===== src/rtl/uart_pkg.sv =====
// Shared types and constants for the UART receive path.
package uart_pkg;

    typedef enum logic [2:0] {
        IDLE,
        START,
        DATA,
        PARITY,
        STOP
    } rx_state_e;

    localparam logic PAR_EVEN     = 1'b0;
    localparam logic PAR_ODD      = 1'b1;
    localparam int   MIN_PRESCALE = 8;

    // Parity bit the transmitter should have sent for a payload whose bits XOR to data_xor.
    function automatic logic expected_parity(input logic data_xor, input logic par_typ);
        return (par_typ == PAR_ODD) ? ~data_xor : data_xor;
    endfunction

endpackage


===== src/rtl/uart_rx_sampler.sv =====
// Per-bit edge counter and three-sample majority vote around the bit centre.
module uart_rx_sampler #(
    parameter int PRESCALE_W = 6
) (
    input  logic                  clk,
    input  logic                  rst_n,
    input  logic                  run_i,
    input  logic                  rx_i,
    input  logic [PRESCALE_W-1:0] prescale_i,
    output logic                  sampled_bit_o,
    output logic                  sample_strobe_o,
    output logic                  bit_end_o
);

    logic [PRESCALE_W-1:0] edge_cnt_q, edge_cnt_d;
    logic [PRESCALE_W-1:0] half;
    logic                  s0_q, s1_q;

    assign half            = prescale_i >> 1;
    assign bit_end_o       = (edge_cnt_q == prescale_i - PRESCALE_W'(1));
    assign sample_strobe_o = (edge_cnt_q == half);
    // Third vote is the live line value at the centre edge itself.
    assign sampled_bit_o   = (s0_q & s1_q) | (s0_q & rx_i) | (s1_q & rx_i);

    always_comb begin
        edge_cnt_d = edge_cnt_q + PRESCALE_W'(1);
        if (!run_i || bit_end_o) begin
            edge_cnt_d = '0;
        end
    end

    // NOTE: non-blocking assignments so every flop captures its pre-edge inputs.
    always_ff @(posedge clk or negedge rst_n) begin
        if (!rst_n) begin
            edge_cnt_q <= '0;
            s0_q       <= 1'b1;
            s1_q       <= 1'b1;
        end else begin
            edge_cnt_q <= edge_cnt_d;
            if (run_i && edge_cnt_q == half - PRESCALE_W'(2)) s0_q <= rx_i;
            if (run_i && edge_cnt_q == half - PRESCALE_W'(1)) s1_q <= rx_i;
        end
    end

endmodule


===== src/rtl/uart_rx_core.sv =====
// UART receiver: frame FSM, parity/stop checking and byte hand-off.
// Define UART_RX_SYNC_EN to pass RX_IN through a two-flop synchronizer first.
module uart_rx_core
    import uart_pkg::*;
#(
    parameter int DATA_WIDTH = 8,
    parameter int PRESCALE_W = 6
) (
    input  logic                  CLK,
    input  logic                  RST,
    input  logic                  RX_IN,
    input  logic [PRESCALE_W-1:0] Prescale,
    input  logic                  PAR_EN,
    input  logic                  PAR_TYP,
    output logic [DATA_WIDTH-1:0] P_DATA,
    output logic                  data_valid,
    output logic                  par_err,
    output logic                  stp_err
);

    localparam int BIT_CNT_W = (DATA_WIDTH > 1) ? $clog2(DATA_WIDTH) : 1;
    localparam logic [BIT_CNT_W-1:0]  LAST_BIT = BIT_CNT_W'(DATA_WIDTH - 1);
    localparam logic [PRESCALE_W-1:0] MIN_P    = PRESCALE_W'(MIN_PRESCALE);

    logic rx;

`ifdef UART_RX_SYNC_EN
    logic [1:0] sync_q;
    always_ff @(posedge CLK or negedge RST) begin
        if (!RST) sync_q <= 2'b11;
        else      sync_q <= {sync_q[0], RX_IN};
    end
    assign rx = sync_q[1];
`else
    assign rx = RX_IN;
`endif

    rx_state_e             state_q, state_d;
    logic [BIT_CNT_W-1:0]  bit_cnt_q, bit_cnt_d;
    logic [DATA_WIDTH-1:0] shift_q, shift_d;
    logic [DATA_WIDTH-1:0] p_data_q, p_data_d;
    logic [PRESCALE_W-1:0] prescale_q, prescale_d;
    logic                  par_en_q, par_en_d, par_typ_q, par_typ_d;
    logic                  par_fail_q, par_fail_d, stop_ok_q, stop_ok_d;
    logic                  valid_q, valid_d, par_err_q, par_err_d, stp_err_q, stp_err_d;
    logic [PRESCALE_W-1:0] prescale_even, prescale_eff;
    logic                  sampled_bit, sample_strobe, bit_end;

    assign prescale_even = Prescale & ~PRESCALE_W'(1);
    assign prescale_eff  = (prescale_even < MIN_P) ? MIN_P : prescale_even;

    uart_rx_sampler #(.PRESCALE_W(PRESCALE_W)) u_sampler (
        .clk             (CLK),
        .rst_n           (RST),
        .run_i           (state_q != IDLE),
        .rx_i            (rx),
        .prescale_i      (prescale_q),
        .sampled_bit_o   (sampled_bit),
        .sample_strobe_o (sample_strobe),
        .bit_end_o       (bit_end)
    );

    always_comb begin
        // NOTE: every next-state value is defaulted first so no latch is inferred.
        state_d    = state_q;
        bit_cnt_d  = bit_cnt_q;
        shift_d    = shift_q;
        p_data_d   = p_data_q;
        prescale_d = prescale_q;
        par_en_d   = par_en_q;
        par_typ_d  = par_typ_q;
        par_fail_d = par_fail_q;
        stop_ok_d  = stop_ok_q;
        valid_d    = 1'b0;
        par_err_d  = 1'b0;
        stp_err_d  = 1'b0;

        case (state_q)
            IDLE: begin
                if (!rx) state_d = START;
            end
            START: begin
                if (sample_strobe && sampled_bit) begin
                    state_d = IDLE;
                end else if (bit_end) begin
                    state_d   = DATA;
                    bit_cnt_d = '0;
                end
            end
            DATA: begin
                if (sample_strobe) shift_d = {sampled_bit, shift_q[DATA_WIDTH-1:1]};
                if (bit_end) begin
                    if (bit_cnt_q == LAST_BIT) state_d = par_en_q ? PARITY : STOP;
                    else                       bit_cnt_d = bit_cnt_q + BIT_CNT_W'(1);
                end
            end
            PARITY: begin
                if (sample_strobe && sampled_bit != expected_parity(^shift_q, par_typ_q)) begin
                    par_fail_d = 1'b1;
                end
                if (bit_end) state_d = STOP;
            end
            STOP: begin
                if (sample_strobe) stop_ok_d = sampled_bit;
                if (bit_end) begin
                    par_err_d = par_fail_q;
                    stp_err_d = ~stop_ok_q;
                    if (!par_fail_q && stop_ok_q) begin
                        valid_d  = 1'b1;
                        p_data_d = shift_q;
                    end
                    state_d = rx ? IDLE : START;
                end
            end
            default: state_d = IDLE;
        endcase

        // Any entry into START is a fresh start detection: capture the frame's configuration.
        if (state_d == START && state_q != START) begin
            prescale_d = prescale_eff;
            par_en_d   = PAR_EN;
            par_typ_d  = PAR_TYP;
            par_fail_d = 1'b0;
        end
    end

    always_ff @(posedge CLK or negedge RST) begin
        if (!RST) begin
            state_q    <= IDLE;
            bit_cnt_q  <= '0;
            shift_q    <= '0;
            p_data_q   <= '0;
            prescale_q <= MIN_P;
            par_en_q   <= 1'b0;
            par_typ_q  <= 1'b0;
            par_fail_q <= 1'b0;
            stop_ok_q  <= 1'b1;
            valid_q    <= 1'b0;
            par_err_q  <= 1'b0;
            stp_err_q  <= 1'b0;
        end else begin
            state_q    <= state_d;
            bit_cnt_q  <= bit_cnt_d;
            shift_q    <= shift_d;
            p_data_q   <= p_data_d;
            prescale_q <= prescale_d;
            par_en_q   <= par_en_d;
            par_typ_q  <= par_typ_d;
            par_fail_q <= par_fail_d;
            stop_ok_q  <= stop_ok_d;
            valid_q    <= valid_d;
            par_err_q  <= par_err_d;
            stp_err_q  <= stp_err_d;
        end
    end

    assign P_DATA     = p_data_q;
    assign data_valid = valid_q;
    assign par_err    = par_err_q;
    assign stp_err    = stp_err_q;

endmodule


===== config.mk =====
export PLATFORM = asap7
export DESIGN_NAME = uart_rx_core
export DESIGN_NICKNAME = d
export VERILOG_FILES = /design/src/rtl/uart_pkg.sv /design/src/rtl/uart_rx_sampler.sv /design/src/rtl/uart_rx_core.sv
export SDC_FILE = /design/constraint.sdc
export NUM_CORES = 1
export LEC_CHECK = 0
export BUFFER_PORTS_ARGS = -buffer_cell BUFx2_ASAP7_75t_R
export CAP_MARGIN = 20
export CORE_AREA = 1 1 9.4 17.8
export CORNER = BC
export CTS_BUF_LIST = BUFx4_ASAP7_75t_R BUFx8_ASAP7_75t_R
export DETAILED_ROUTE_END_ITERATION = 7
export DIE_AREA = 0 0 10.4 18.8
export GPL_ROUTABILITY_DRIVEN = 0
export HOLD_SLACK_MARGIN = 15.0
export PLACE_DENSITY_LB_ADDON = 0.2
export SYNTH_ARGS = -nofsm -noshare
export SYNTH_HDL_FRONTEND = slang
export SYNTH_HIERARCHICAL = 1
export SYNTH_MINIMUM_KEEP_SIZE = 0
export SYNTH_SLANG_ARGS = --single-unit

===== constraint.sdc =====
# times in ps, capacitances in fF
create_clock -name CLK -period 330 [get_ports CLK]
set_clock_uncertainty 15 [all_clocks]
set_input_delay 16.5 -clock CLK [delete_from_list [all_inputs] [get_ports CLK]]
set_output_delay 16.5 -clock CLK [all_outputs]
set_load 5 [all_outputs]

==> results of run 1 <==
-- final cells by class --
type | instances | share of cell area [%]
multi-input cells | 166 | 38.8
flip-flops and latches | 42 | 33.5
repair buffers | 72 | 11.5
well taps | 122 | 7.48
tie cells | 43 | 3.96
inverters | 34 | 3.22
clock buffers | 5 | 1.07
clock inverters | 3 | 0.521
-- worst min-delay path: cells and delay by family --
kind,cells,cell delay (ps)
compound gates,1,15
buf+inv,5,58
-- path summary, 6_finish.rpt --
check,endpoint,slack [ps]
max,prescale_q[2],9
min,par_en_q,18
max reg2reg,prescale_q[2],9
min reg2reg,stp_err,27
max in group asynchronous,par_err,227
min in group asynchronous,bit_cnt_q[0],25
-- state kept, by name, summed over array words and instances (netlist names) --
register,count
P_DATA,8
bit_cnt_q,3
data_valid,1
par_en_q,1
par_err,1
par_fail_q,1
par_typ_q,1
prescale_q,5
shift_q,8
state_q,3
stop_ok_q,1
stp_err,1
u_sampler/edge_cnt_q,6
u_sampler/s0_q,1
u_sampler/s1_q,1
-- timing repair --
item	in CTS	in global routing
endpoints found under the hold margin	49	0
setup endpoints to repair	0	0
hold buffers	38	0
-- cells in the mapped netlist (5+ instances only) --
library cell / count / area share [%]
BUFx6f: 5 / 1.9
XOR2x2: 7 / 3.0
AND3x1: 17 / 3.9
DFFASRHQNx1: 42 / 42
NAND2x1: 20 / 4.6
XNOR2x2: 17 / 7.2
OAI21x1: 5 / 1.5
OR3x1: 8 / 1.9
INVx1: 32 / 3.7
AOI21x1: 10 / 3.1
XNOR2x1: 5 / 2.3
NOR2x1: 13 / 3.0
BUFx2: 5 / 0.97
AO21x1: 16 / 3.7
OA21x2: 13 / 3.5
-- logic make-up (layout without fill, tap and decap cells) --
group | after synthesis | in the layout
buffers and inverters | 48 | 114
flip-flops | 42 | 42
AO/OA/AOI/OAI | 50 | 50
AND/OR/NAND/NOR | 86 | 86
adder cells (fa/ha/maj) | 1 | 1
XOR/XNOR | 29 | 29
other | 3 | 43
-- power groups by stage --
stage,Combinational [W],Sequential (W),Clock (W)
3_3_place_gp,0.000571,0.000274,0
6_report,0.000598,0.000270,0.000113
5_1_grt,0.000624,0.000274,0.000123
4_1_cts,0.000602,0.000270,0.000118
2_1_floorplan,0.000522,0.000270,0
3_5_place_dp,0.000575,0.000275,0
-- per-layer routing --
layer / vias to the layer above / part of all wire (%)
M7: - / 0
M6: 0 / 0
M5: 0 / 2.7
M4: 14 / 2.5
M3: 38 / 62
M2: 1423 / 32
M1: 1007 / -
-- through the flow --
step / setup WS [ps] / util (%) / power, W
2_1_floorplan: 28.8 / - / 0.000792
3_3_place_gp: 25.2 / 31.9 / 0.000846
3_5_place_dp: 22.1 / 31.9 / 0.000850
4_1_cts: 7.84 / 34.5 / 0.000991
5_1_grt: 0.586 / 34.5 / 0.00102
6_report: 8.56 / 34.5 / 0.000980
==> out/metrics.cfg, run 1 <==
[synthesis]
synth-xor-area-share_pct = 12.5
yosys_register_bits = 42
synth_area_um2 = 37.7
yosys.area_share.adder_pct = 0.348
synth_comb_area_leader = simple AND/OR/NAND/NOR gates
synth-simple-area-share_pct = 22.1
synth_compound_area_share_pct = 13.9
ys.flop_type = DFFASRHQNx1
avgSynthCellArea_um2 = 0.145
synthDistinctLibCells = 41
yosysWarnings = 33
syn_inst = 259
async_reset_ff_share_pct = 100
synth-seq-area-share_pct = 42.3

[place]
dpl.hpwl_um = 555
portBuffers = 20
place_inst = 441
dpl_cell_area_um2 = 44.0

[floorplanning]
initial_core_util_pct = 27.3
ioPinCount = 22
coreArea_um2 = 138
dieWidth_um = 10.4
dieHeight_um = 18.8
num_rows = 61
die_area_um2 = 196

[routing]
vias = 2482
routed_wl_um = 730
drc = 0
wl_m4_um = 18
ant_nets = 0
wl_m3_um = 454
routedWlPerCell_um = 1.50
first_pass_iters = 3
first_iter_violations = 33
via_per_inst = 5.10
wl_m2_um = 237

[hold_path]
hold_path.class = in2reg
hold_depth = 6
min_from = PAR_EN

[critical_path]
r2r-start = prescale_q[1]
cp_slowest_cell = DFFASRHQNx1
required_ps = 348
crit_start = prescale_q[1]
cpPeakStageDelay_ps = 41
end_kind = flop
crit_family = buffers and inverters
worstSetupPathType = reg2reg
cp_max_fo = 7
crit_buf_inv = 5
r2r.worst_path.cells = 13
crit_cells = 13
critPathArrivalTime_ps = 339
worstSetupStartpointType = flop
path_cells = INVx1, BUFx3, NOR2x1, XNOR2x2, AO221x2, OR2x2, INVx1, OA211x2, AND2x2, AND3x1, BUFx2, AO21x1, BUFx2

[sta]
fin_tns_setup_ps = 0
worst_pin_slew_ps = 82.0
maxSlewHeadroom_pct = 74.4
finalHoldViolCount = 0
slew_viol_final = 0
fin_crit_sh_pct = 97.4
period_needed_ps = 321
setup_viol = 0
rsz0062_at_grt = false
fmax_ghz = 3.11
timing.hold.ws_ps = 18.0

[layout]
ff_latch_area_um2 = 15.9
finalNetCount = 375
num_antenna_cells = 0
multi_input_area_um2 = 18.4
synthToLayoutAreaGrowth_pct = 26.2
layout_commonest_cell = BUFx2
drive_above_1_share_pct = 38.6
final_cell_mix = BUFx2, DFFASRHQNx1, TIEHIx1, INVx1, NAND2x1
fillCellCount = 727
fin_area_um2 = 47.5
instances_no_fill = 487

[power]
ir_worst_vdd_uv = 3140
leakage_nw = 24.8
p_sw_w = 0.000390
power_density_nw_per_um2 = 20600
swShare_pct = 39.8
pwr-share-clk_pct = 11.5
p_seq_share_pct = 27.5
combPwrFrac_pct = 61.0
intPower_w = 0.000590

[grt]
grt_most_used_layer = M3
grt_overflow = 0
m4_usage_pct = 1.04
grt_first_pass_wirelength_mm = 1.19
gr-usage-m2_pct = 8.04
grt_max_degree = 23
grt_pass1_vias = 2481
track_usage_pct = 4.83
m3_usage_pct = 12.4

[cts]
cts_max_level = 2
cts_setup_buffers = 0
cts_resized = 0
clk-insertion-delay-late_ps = 43
clkTransAtPathRegs_ps = 20
cts_sinks = 42
cts_tree = done
cts_buffers = 5
cts-root-buf = BUFx4
ctsLongestPathBuffers = 2

[status]
status = complete, no violations

[run]
cap_violations = 0

(Power assumes the default switching activity.)
==> run 2: changes to the inputs <==
--- a/config.mk
+++ b/config.mk
@@ -5,18 +5,17 @@
 export SDC_FILE = /design/constraint.sdc
 export NUM_CORES = 1
 export LEC_CHECK = 0
+export ABC_AREA = 0
 export BUFFER_PORTS_ARGS = -buffer_cell BUFx2_ASAP7_75t_R
 export CAP_MARGIN = 20
-export CORE_AREA = 1 1 9.4 17.8
+export CORE_AREA = 1 1 9.3 17.7
 export CORNER = BC
 export CTS_BUF_LIST = BUFx4_ASAP7_75t_R BUFx8_ASAP7_75t_R
 export DETAILED_ROUTE_END_ITERATION = 7
-export DIE_AREA = 0 0 10.4 18.8
+export DIE_AREA = 0 0 10.3 18.7
 export GPL_ROUTABILITY_DRIVEN = 0
 export HOLD_SLACK_MARGIN = 15.0
 export PLACE_DENSITY_LB_ADDON = 0.2
 export SYNTH_ARGS = -nofsm -noshare
 export SYNTH_HDL_FRONTEND = slang
-export SYNTH_HIERARCHICAL = 1
-export SYNTH_MINIMUM_KEEP_SIZE = 0
 export SYNTH_SLANG_ARGS = --single-unit
==> run 2 against run 1 <==
Non-clock buffer count decreased by 17. Synthesized cell count down 0.77%. Largest power group unchanged. Highest routed layer unchanged. Worst hold slack got worse by 2.2 ps. Sequential cell count is the same.
==> out/metrics.cfg, run 2 <==
[status]
status = complete, no violations

[synthesis]
yosys_register_bits = 42
synthTopCellsByArea = DFFASRHQNx1, AND3x1, AOI21x1
yosys-top-cells-count = DFFASRHQNx1, AND3x1, INVx1
ys.flop_type = DFFASRHQNx1
yosysMostFrequentCell = DFFASRHQNx1
async_reset_ff_share_pct = 100
synth_top_area_cell = DFFASRHQNx1
yosysWarnings = 1
synthDistinctLibCells = 37
avgSynthCellArea_um2 = 0.146
syn_inst = 257
synth_area_um2 = 37.6
synth-seq-area-share_pct = 42.3
synth.top_cell.area_share_pct = 42.3

[layout]
ff_latch_area_um2 = 15.9
instances_no_fill = 470
fillCellCount = 727
drive_above_1_share_pct = 36.5
synthToLayoutAreaGrowth_pct = 23.2
multi_input_area_um2 = 18.8
finalNetCount = 358
num_antenna_cells = 0
final_cell_mix = BUFx2, DFFASRHQNx1, TIEHIx1, AND3x1, INVx1
layout_commonest_cell = BUFx2

[floorplanning]
coreArea_um2 = 136
ioPinCount = 22
num_rows = 61
dieHeight_um = 18.7
die_area_um2 = 193
dieWidth_um = 10.3
initial_core_util_pct = 27.7

[routing]
routed_wl_um = 719
routedWlPerCell_um = 1.53
wl_m2_um = 228
wl_m3_um = 452
via_per_inst = 5.27
wl_m4_um = 22
first_pass_iters = 3
ant_nets = 0
vias = 2479
first_iter_violations = 42
drc = 0

[critical_path]
end_kind = flop
path_cells = AND4x2, XNOR2x1, OA211x2, AO21x1, AND4x1, BUFx2, AO21x2, BUFx2
worstSetupStartpointType = flop
cpPeakStageDelay_ps = 72
cp_common_cell = BUFx2
r2r_setup_slack_ps = 46
critPathArrivalTime_ps = 300
crit_family = flip-flops
cp_slowest_cell = DFFASRHQNx1
required_ps = 347
cp_max_fo = 11
worstSetupPathType = reg2reg
crit_buf_inv = 2

[cts]
ctsLongestPathBuffers = 2
clk-insertion-delay-late_ps = 43
cts-root-buf = BUFx4
cts_max_level = 2
clkTransAtPathRegs_ps = 19
cts_tree = done
cts_buffers = 5
cts_sinks = 42
cts_setup_buffers = 0

[sta]
slew_viol_final = 0
setup_ws_ps = 46.1
fin_tns_setup_ps = 0
rsz0062_at_grt = false
maxSlewHeadroom_pct = 67.2
setup_viol = 0
worst_pin_slew_ps = 105
finalHoldViolCount = 0
period_needed_ps = 284
fin_crit_sh_pct = 86.0
fmax_ghz = 3.52

[hold_path]
hold_path.class = in2async

[grt]
grt_overflow = 0
grt_max_degree = 28
grt_pass1_vias = 2447
track_usage_pct = 4.86
grt_first_pass_wirelength_mm = 1.20

[place]
portBuffers = 20
place_inst = 428
dpl.hpwl_um = 541
place_ws_ps = 62.3

[power]
ir_worst_vdd_uv = 3930
power_density_nw_per_um2 = 20100
leakage_nw = 23.2

[run]
cap_violations = 0

==> run 2: changes by cell type in the layout (fill, tap and decap cells not counted), moves of 5 or more <==
cell,previous run,this run
AND2x2,4,15
AND3x1,17,33
OA21x2,13,6
NOR2x1,13,4
AO21x2,0,5
NAND2x1,20,10
BUFx3,14,1
AOI21x1,10,21
AO21x1,16,6
==> run 2: stage by stage <==
step	util, %	hold WS, ps	total power (W)	area (µm²)
after global routing	34.1	18.5	0.000968	46.4
after global placement	31.6	20.4	0.000791	43.1
after CTS	34.1	15.6	0.000939	46.4
final	34.1	15.8	0.000931	46.4
after detailed placement	31.6	21.3	0.000793	43.1
after floorplan	-	-24.3	0.000762	39.4
==> run 2: repair_timing <==
item                                    4_1_cts  5_1_grt
endpoints found under the setup margin        0        0
resized for setup                             0        0
endpoints found under the hold margin        37        0
hold buffers                                 34        0
==> run 2: cells by family after synthesis <==
logic type,share of synthesized area (%)
other cells,0.116
flops,42.3
compound gates,15.7
simple gates,22.8
xor+xnor,11.2
buf+inv,7.52
fa+ha+maj,0.349
==> run 2: layout make-up <==
class	instances	area share, %
repair buffers	55	8.68
tie cells	42	3.96
well taps	122	7.67
multi-input cells	170	40.6
clock inverters	1	0.126
inverters	31	2.92
clock buffers	7	1.70
flip-flops and latches	42	34.3
==> run 2: worst paths after layout <==
check / from / endpoint / depth (start not counted)
worst max-delay path: prescale_q[3] / prescale_q[1] / 8
worst max register to register: prescale_q[3] / prescale_q[1] / 8
worst min-delay path: RST / P_DATA[2] / 6
min in group CLK: Prescale[4] / prescale_q[4] / 6
worst min register to register: P_DATA[2] / P_DATA[2] / 1
max in group asynchronous: RST / prescale_q[3] / 5
==> run 2: routing by layer <==
layer | track usage [%] | part of all wire [%]
M2 | 8.05 | 32
M3 | 12.5 | 63
M4 | 1.15 | 3.1
M5 | 1.48 | 2.1
M6 | 0 | 0
M7 | 0 | 0
==> run 2: power by group <==
group	switching, W	leakage, nW	total (W)	internal (W)
Clock	0.0000636	0.641	0.000122	0.0000581
Sequential	0.0000944	4.52	0.000318	0.000223
Combinational	0.000195	18.0	0.000492	0.000296
==> run 2: worst register-to-register path: cells and delay by family (launching register included) <==
kind                      cells  stage delay, ps
and+or+nand+nor               2              71
xor gates and xnor gates      1              17
AOI/OAI and AO/OA             3              72
DFF                           1              72
buffers and inverters         2              26
==> run 3: changes to the inputs <==
--- a/config.mk
+++ b/config.mk
@@ -8,11 +8,11 @@
 export ABC_AREA = 0
 export BUFFER_PORTS_ARGS = -buffer_cell BUFx2_ASAP7_75t_R
 export CAP_MARGIN = 20
-export CORE_AREA = 1 1 9.3 17.7
+export CORE_AREA = 1 1 7.1 13.2
 export CORNER = BC
 export CTS_BUF_LIST = BUFx4_ASAP7_75t_R BUFx8_ASAP7_75t_R
 export DETAILED_ROUTE_END_ITERATION = 7
-export DIE_AREA = 0 0 10.3 18.7
+export DIE_AREA = 0 0 8.1 14.2
 export GPL_ROUTABILITY_DRIVEN = 0
 export HOLD_SLACK_MARGIN = 15.0
 export PLACE_DENSITY_LB_ADDON = 0.2
==> run 3 against run 2 <==
Critical path depth stayed put. Global-route usage is 2.7 points higher. Sequential share of layout area grew 0.77 points. Combinational power is essentially flat. Final cell count decreased by 7.2%. Sequential cell count unchanged. Worst setup slack got worse by 6.2 ps. Largest power group unchanged. Critical path type unchanged. Maximum frequency is 2.1% lower. Utilization increased by 29 points. Register-to-register slack worse by 6 ps. Largest cell class unchanged. Sequential power barely moved.
==> out/metrics.cfg, run 3 (same netlist as run 2, synthesis figures left out) <==
[hold_path]
hold_path.class = in2reg

[cts]
cts_setup_buffers = 0
cts_resized = 0
hold_buffers = 35
cts_max_level = 2
clk-insertion-delay-late_ps = 43
clkTransAtPathRegs_ps = 20
ctsLongestPathBuffers = 2
cts_sinks = 42
cts_buffers = 5
cts-root-buf = BUFx4
cts_tree = done

[power]
p_seq_share_pct = 34.3
swShare_pct = 38.4
power_density_nw_per_um2 = 20400
intPower_w = 0.000571
ir_worst_vdd_uv = 4430
p_sw_w = 0.000356
combPwrFrac_pct = 53.0
leakage_nw = 23.2
pwr-share-clk_pct = 12.7

[routing]
vias = 2491
first_iter_violations = 24
ant_nets = 0
routedWlPerCell_um = 1.50
wl_m4_um = 37
wl_m3_um = 400
drc = 0
routed_wl_um = 656
wl_m2_um = 201
via_per_inst = 5.71
first_pass_iters = 3

[floorplanning]
die_area_um2 = 115
initial_core_util_pct = 52.4
dieWidth_um = 8.10
coreArea_um2 = 71.9
dieHeight_um = 14.2
ioPinCount = 22
num_rows = 44

[sta]
finalHoldViolCount = 0
worst_pin_slew_ps = 126
rsz0062_at_grt = false
fin_crit_sh_pct = 87.9
slew_viol_final = 0
fin_tns_setup_ps = 0
period_needed_ps = 290
setup_viol = 0
fmax_ghz = 3.45
maxSlewHeadroom_pct = 60.5
timing.hold.ws_ps = 16.3
setup_ws_ps = 40.0

[place]
portBuffers = 20
dpl.hpwl_um = 480
place_ws_ps = 62.6

[critical_path]
required_ps = 347
crit_start = prescale_q[3]
r2r-start = prescale_q[3]
worstSetupPathType = reg2reg
critPathArrivalTime_ps = 307
r2r.worst_path.cells = 8
end_kind = flop
r2r_setup_slack_ps = 40
r2r-end = prescale_q[2]
endpoint = prescale_q[2]
cp_max_fo = 11
worstSetupStartpointType = flop

[status]
status = complete, no violations

[grt]
grt_max_degree = 40
grt_overflow = 0
track_usage_pct = 7.57
grt_pass1_vias = 2428
grt_first_pass_wirelength_mm = 1.09

[layout]
multi_input_area_um2 = 18.8
final_cell_mix = BUFx2, DFFASRHQNx1, TIEHIx1, AND3x1, INVx1
layout_commonest_cell = BUFx2
finalNetCount = 358
drive_above_1_share_pct = 36.5
num_antenna_cells = 0
fillCellCount = 419
finish.utilization_pct = 63.1
synthToLayoutAreaGrowth_pct = 20.5
ff_latch_area_um2 = 15.9

[run]
cap_violations = 0

run 3: worst min-delay path by stage:
stage             from              to  cells past startpoint
2_1_floorplan      RST   prescale_q[3]                      0
3_3_place_gp     RX_IN  u_sampler.s1_q                      2
3_5_place_dp     RX_IN  u_sampler.s1_q                      2
4_1_cts        PAR_TYP       par_typ_q                      6
5_1_grt        PAR_TYP       par_typ_q                      6
6_report       PAR_TYP       par_typ_q                      6
run 3: layout make-up:
cell class | instances | share of cell area, %
Tie cell | 42 | 4.05
Timing Repair Buffer | 55 | 8.84
Tap cell | 88 | 5.66
Multi-Input combinational cell | 170 | 41.5
Sequential cell | 42 | 35.1
Clock inverter | 2 | 0.321
Inverter | 31 | 2.99
Clock buffer | 6 | 1.51
run 3: through the flow:
step | total power, W | area (µm²) | std cells
finish | 0.000927 | 45.4 | 436
global route | 0.000955 | 45.4 | 436
CTS | 0.000927 | 45.4 | 436
detailed placement | 0.000789 | 42.0 | 393
global placement | 0.000785 | 42.0 | 393
floorplan | 0.000762 | 39.4 | 298
run 3: metal layers:
| metal | global-route usage (%) | up-vias | part of all wire, % |
|---|---|---|---|
| M1 | - | 992 | - |
| M2 | 11.8 | 1395 | 31 |
| M3 | 19.4 | 90 | 61 |
| M4 | 2.18 | 14 | 5.6 |
| M5 | 2.76 | 0 | 2.6 |
| M6 | 0 | 0 | 0 |
| M7 | 0 | - | 0 |
run 3: worst max-delay path: stages, from the launching register on:
cell and delay, ps:
DFFASRHQNx1 74, AND4x2 40, XNOR2x1 18, OA211x2 26, AO21x1 36, AND4x1 29, BUFx2 14, AO21x2 11
BUFx2 13
run 3: power groups by stage:
stage	clock network, W	registers, W	logic, W
after global placement	0	0.000322	0.000463
after detailed placement	0	0.000323	0.000466
final	0.000118	0.000318	0.000491
after CTS	0.000119	0.000318	0.000489
after global routing	0.000124	0.000323	0.000508
after floorplan	0	0.000281	0.000481
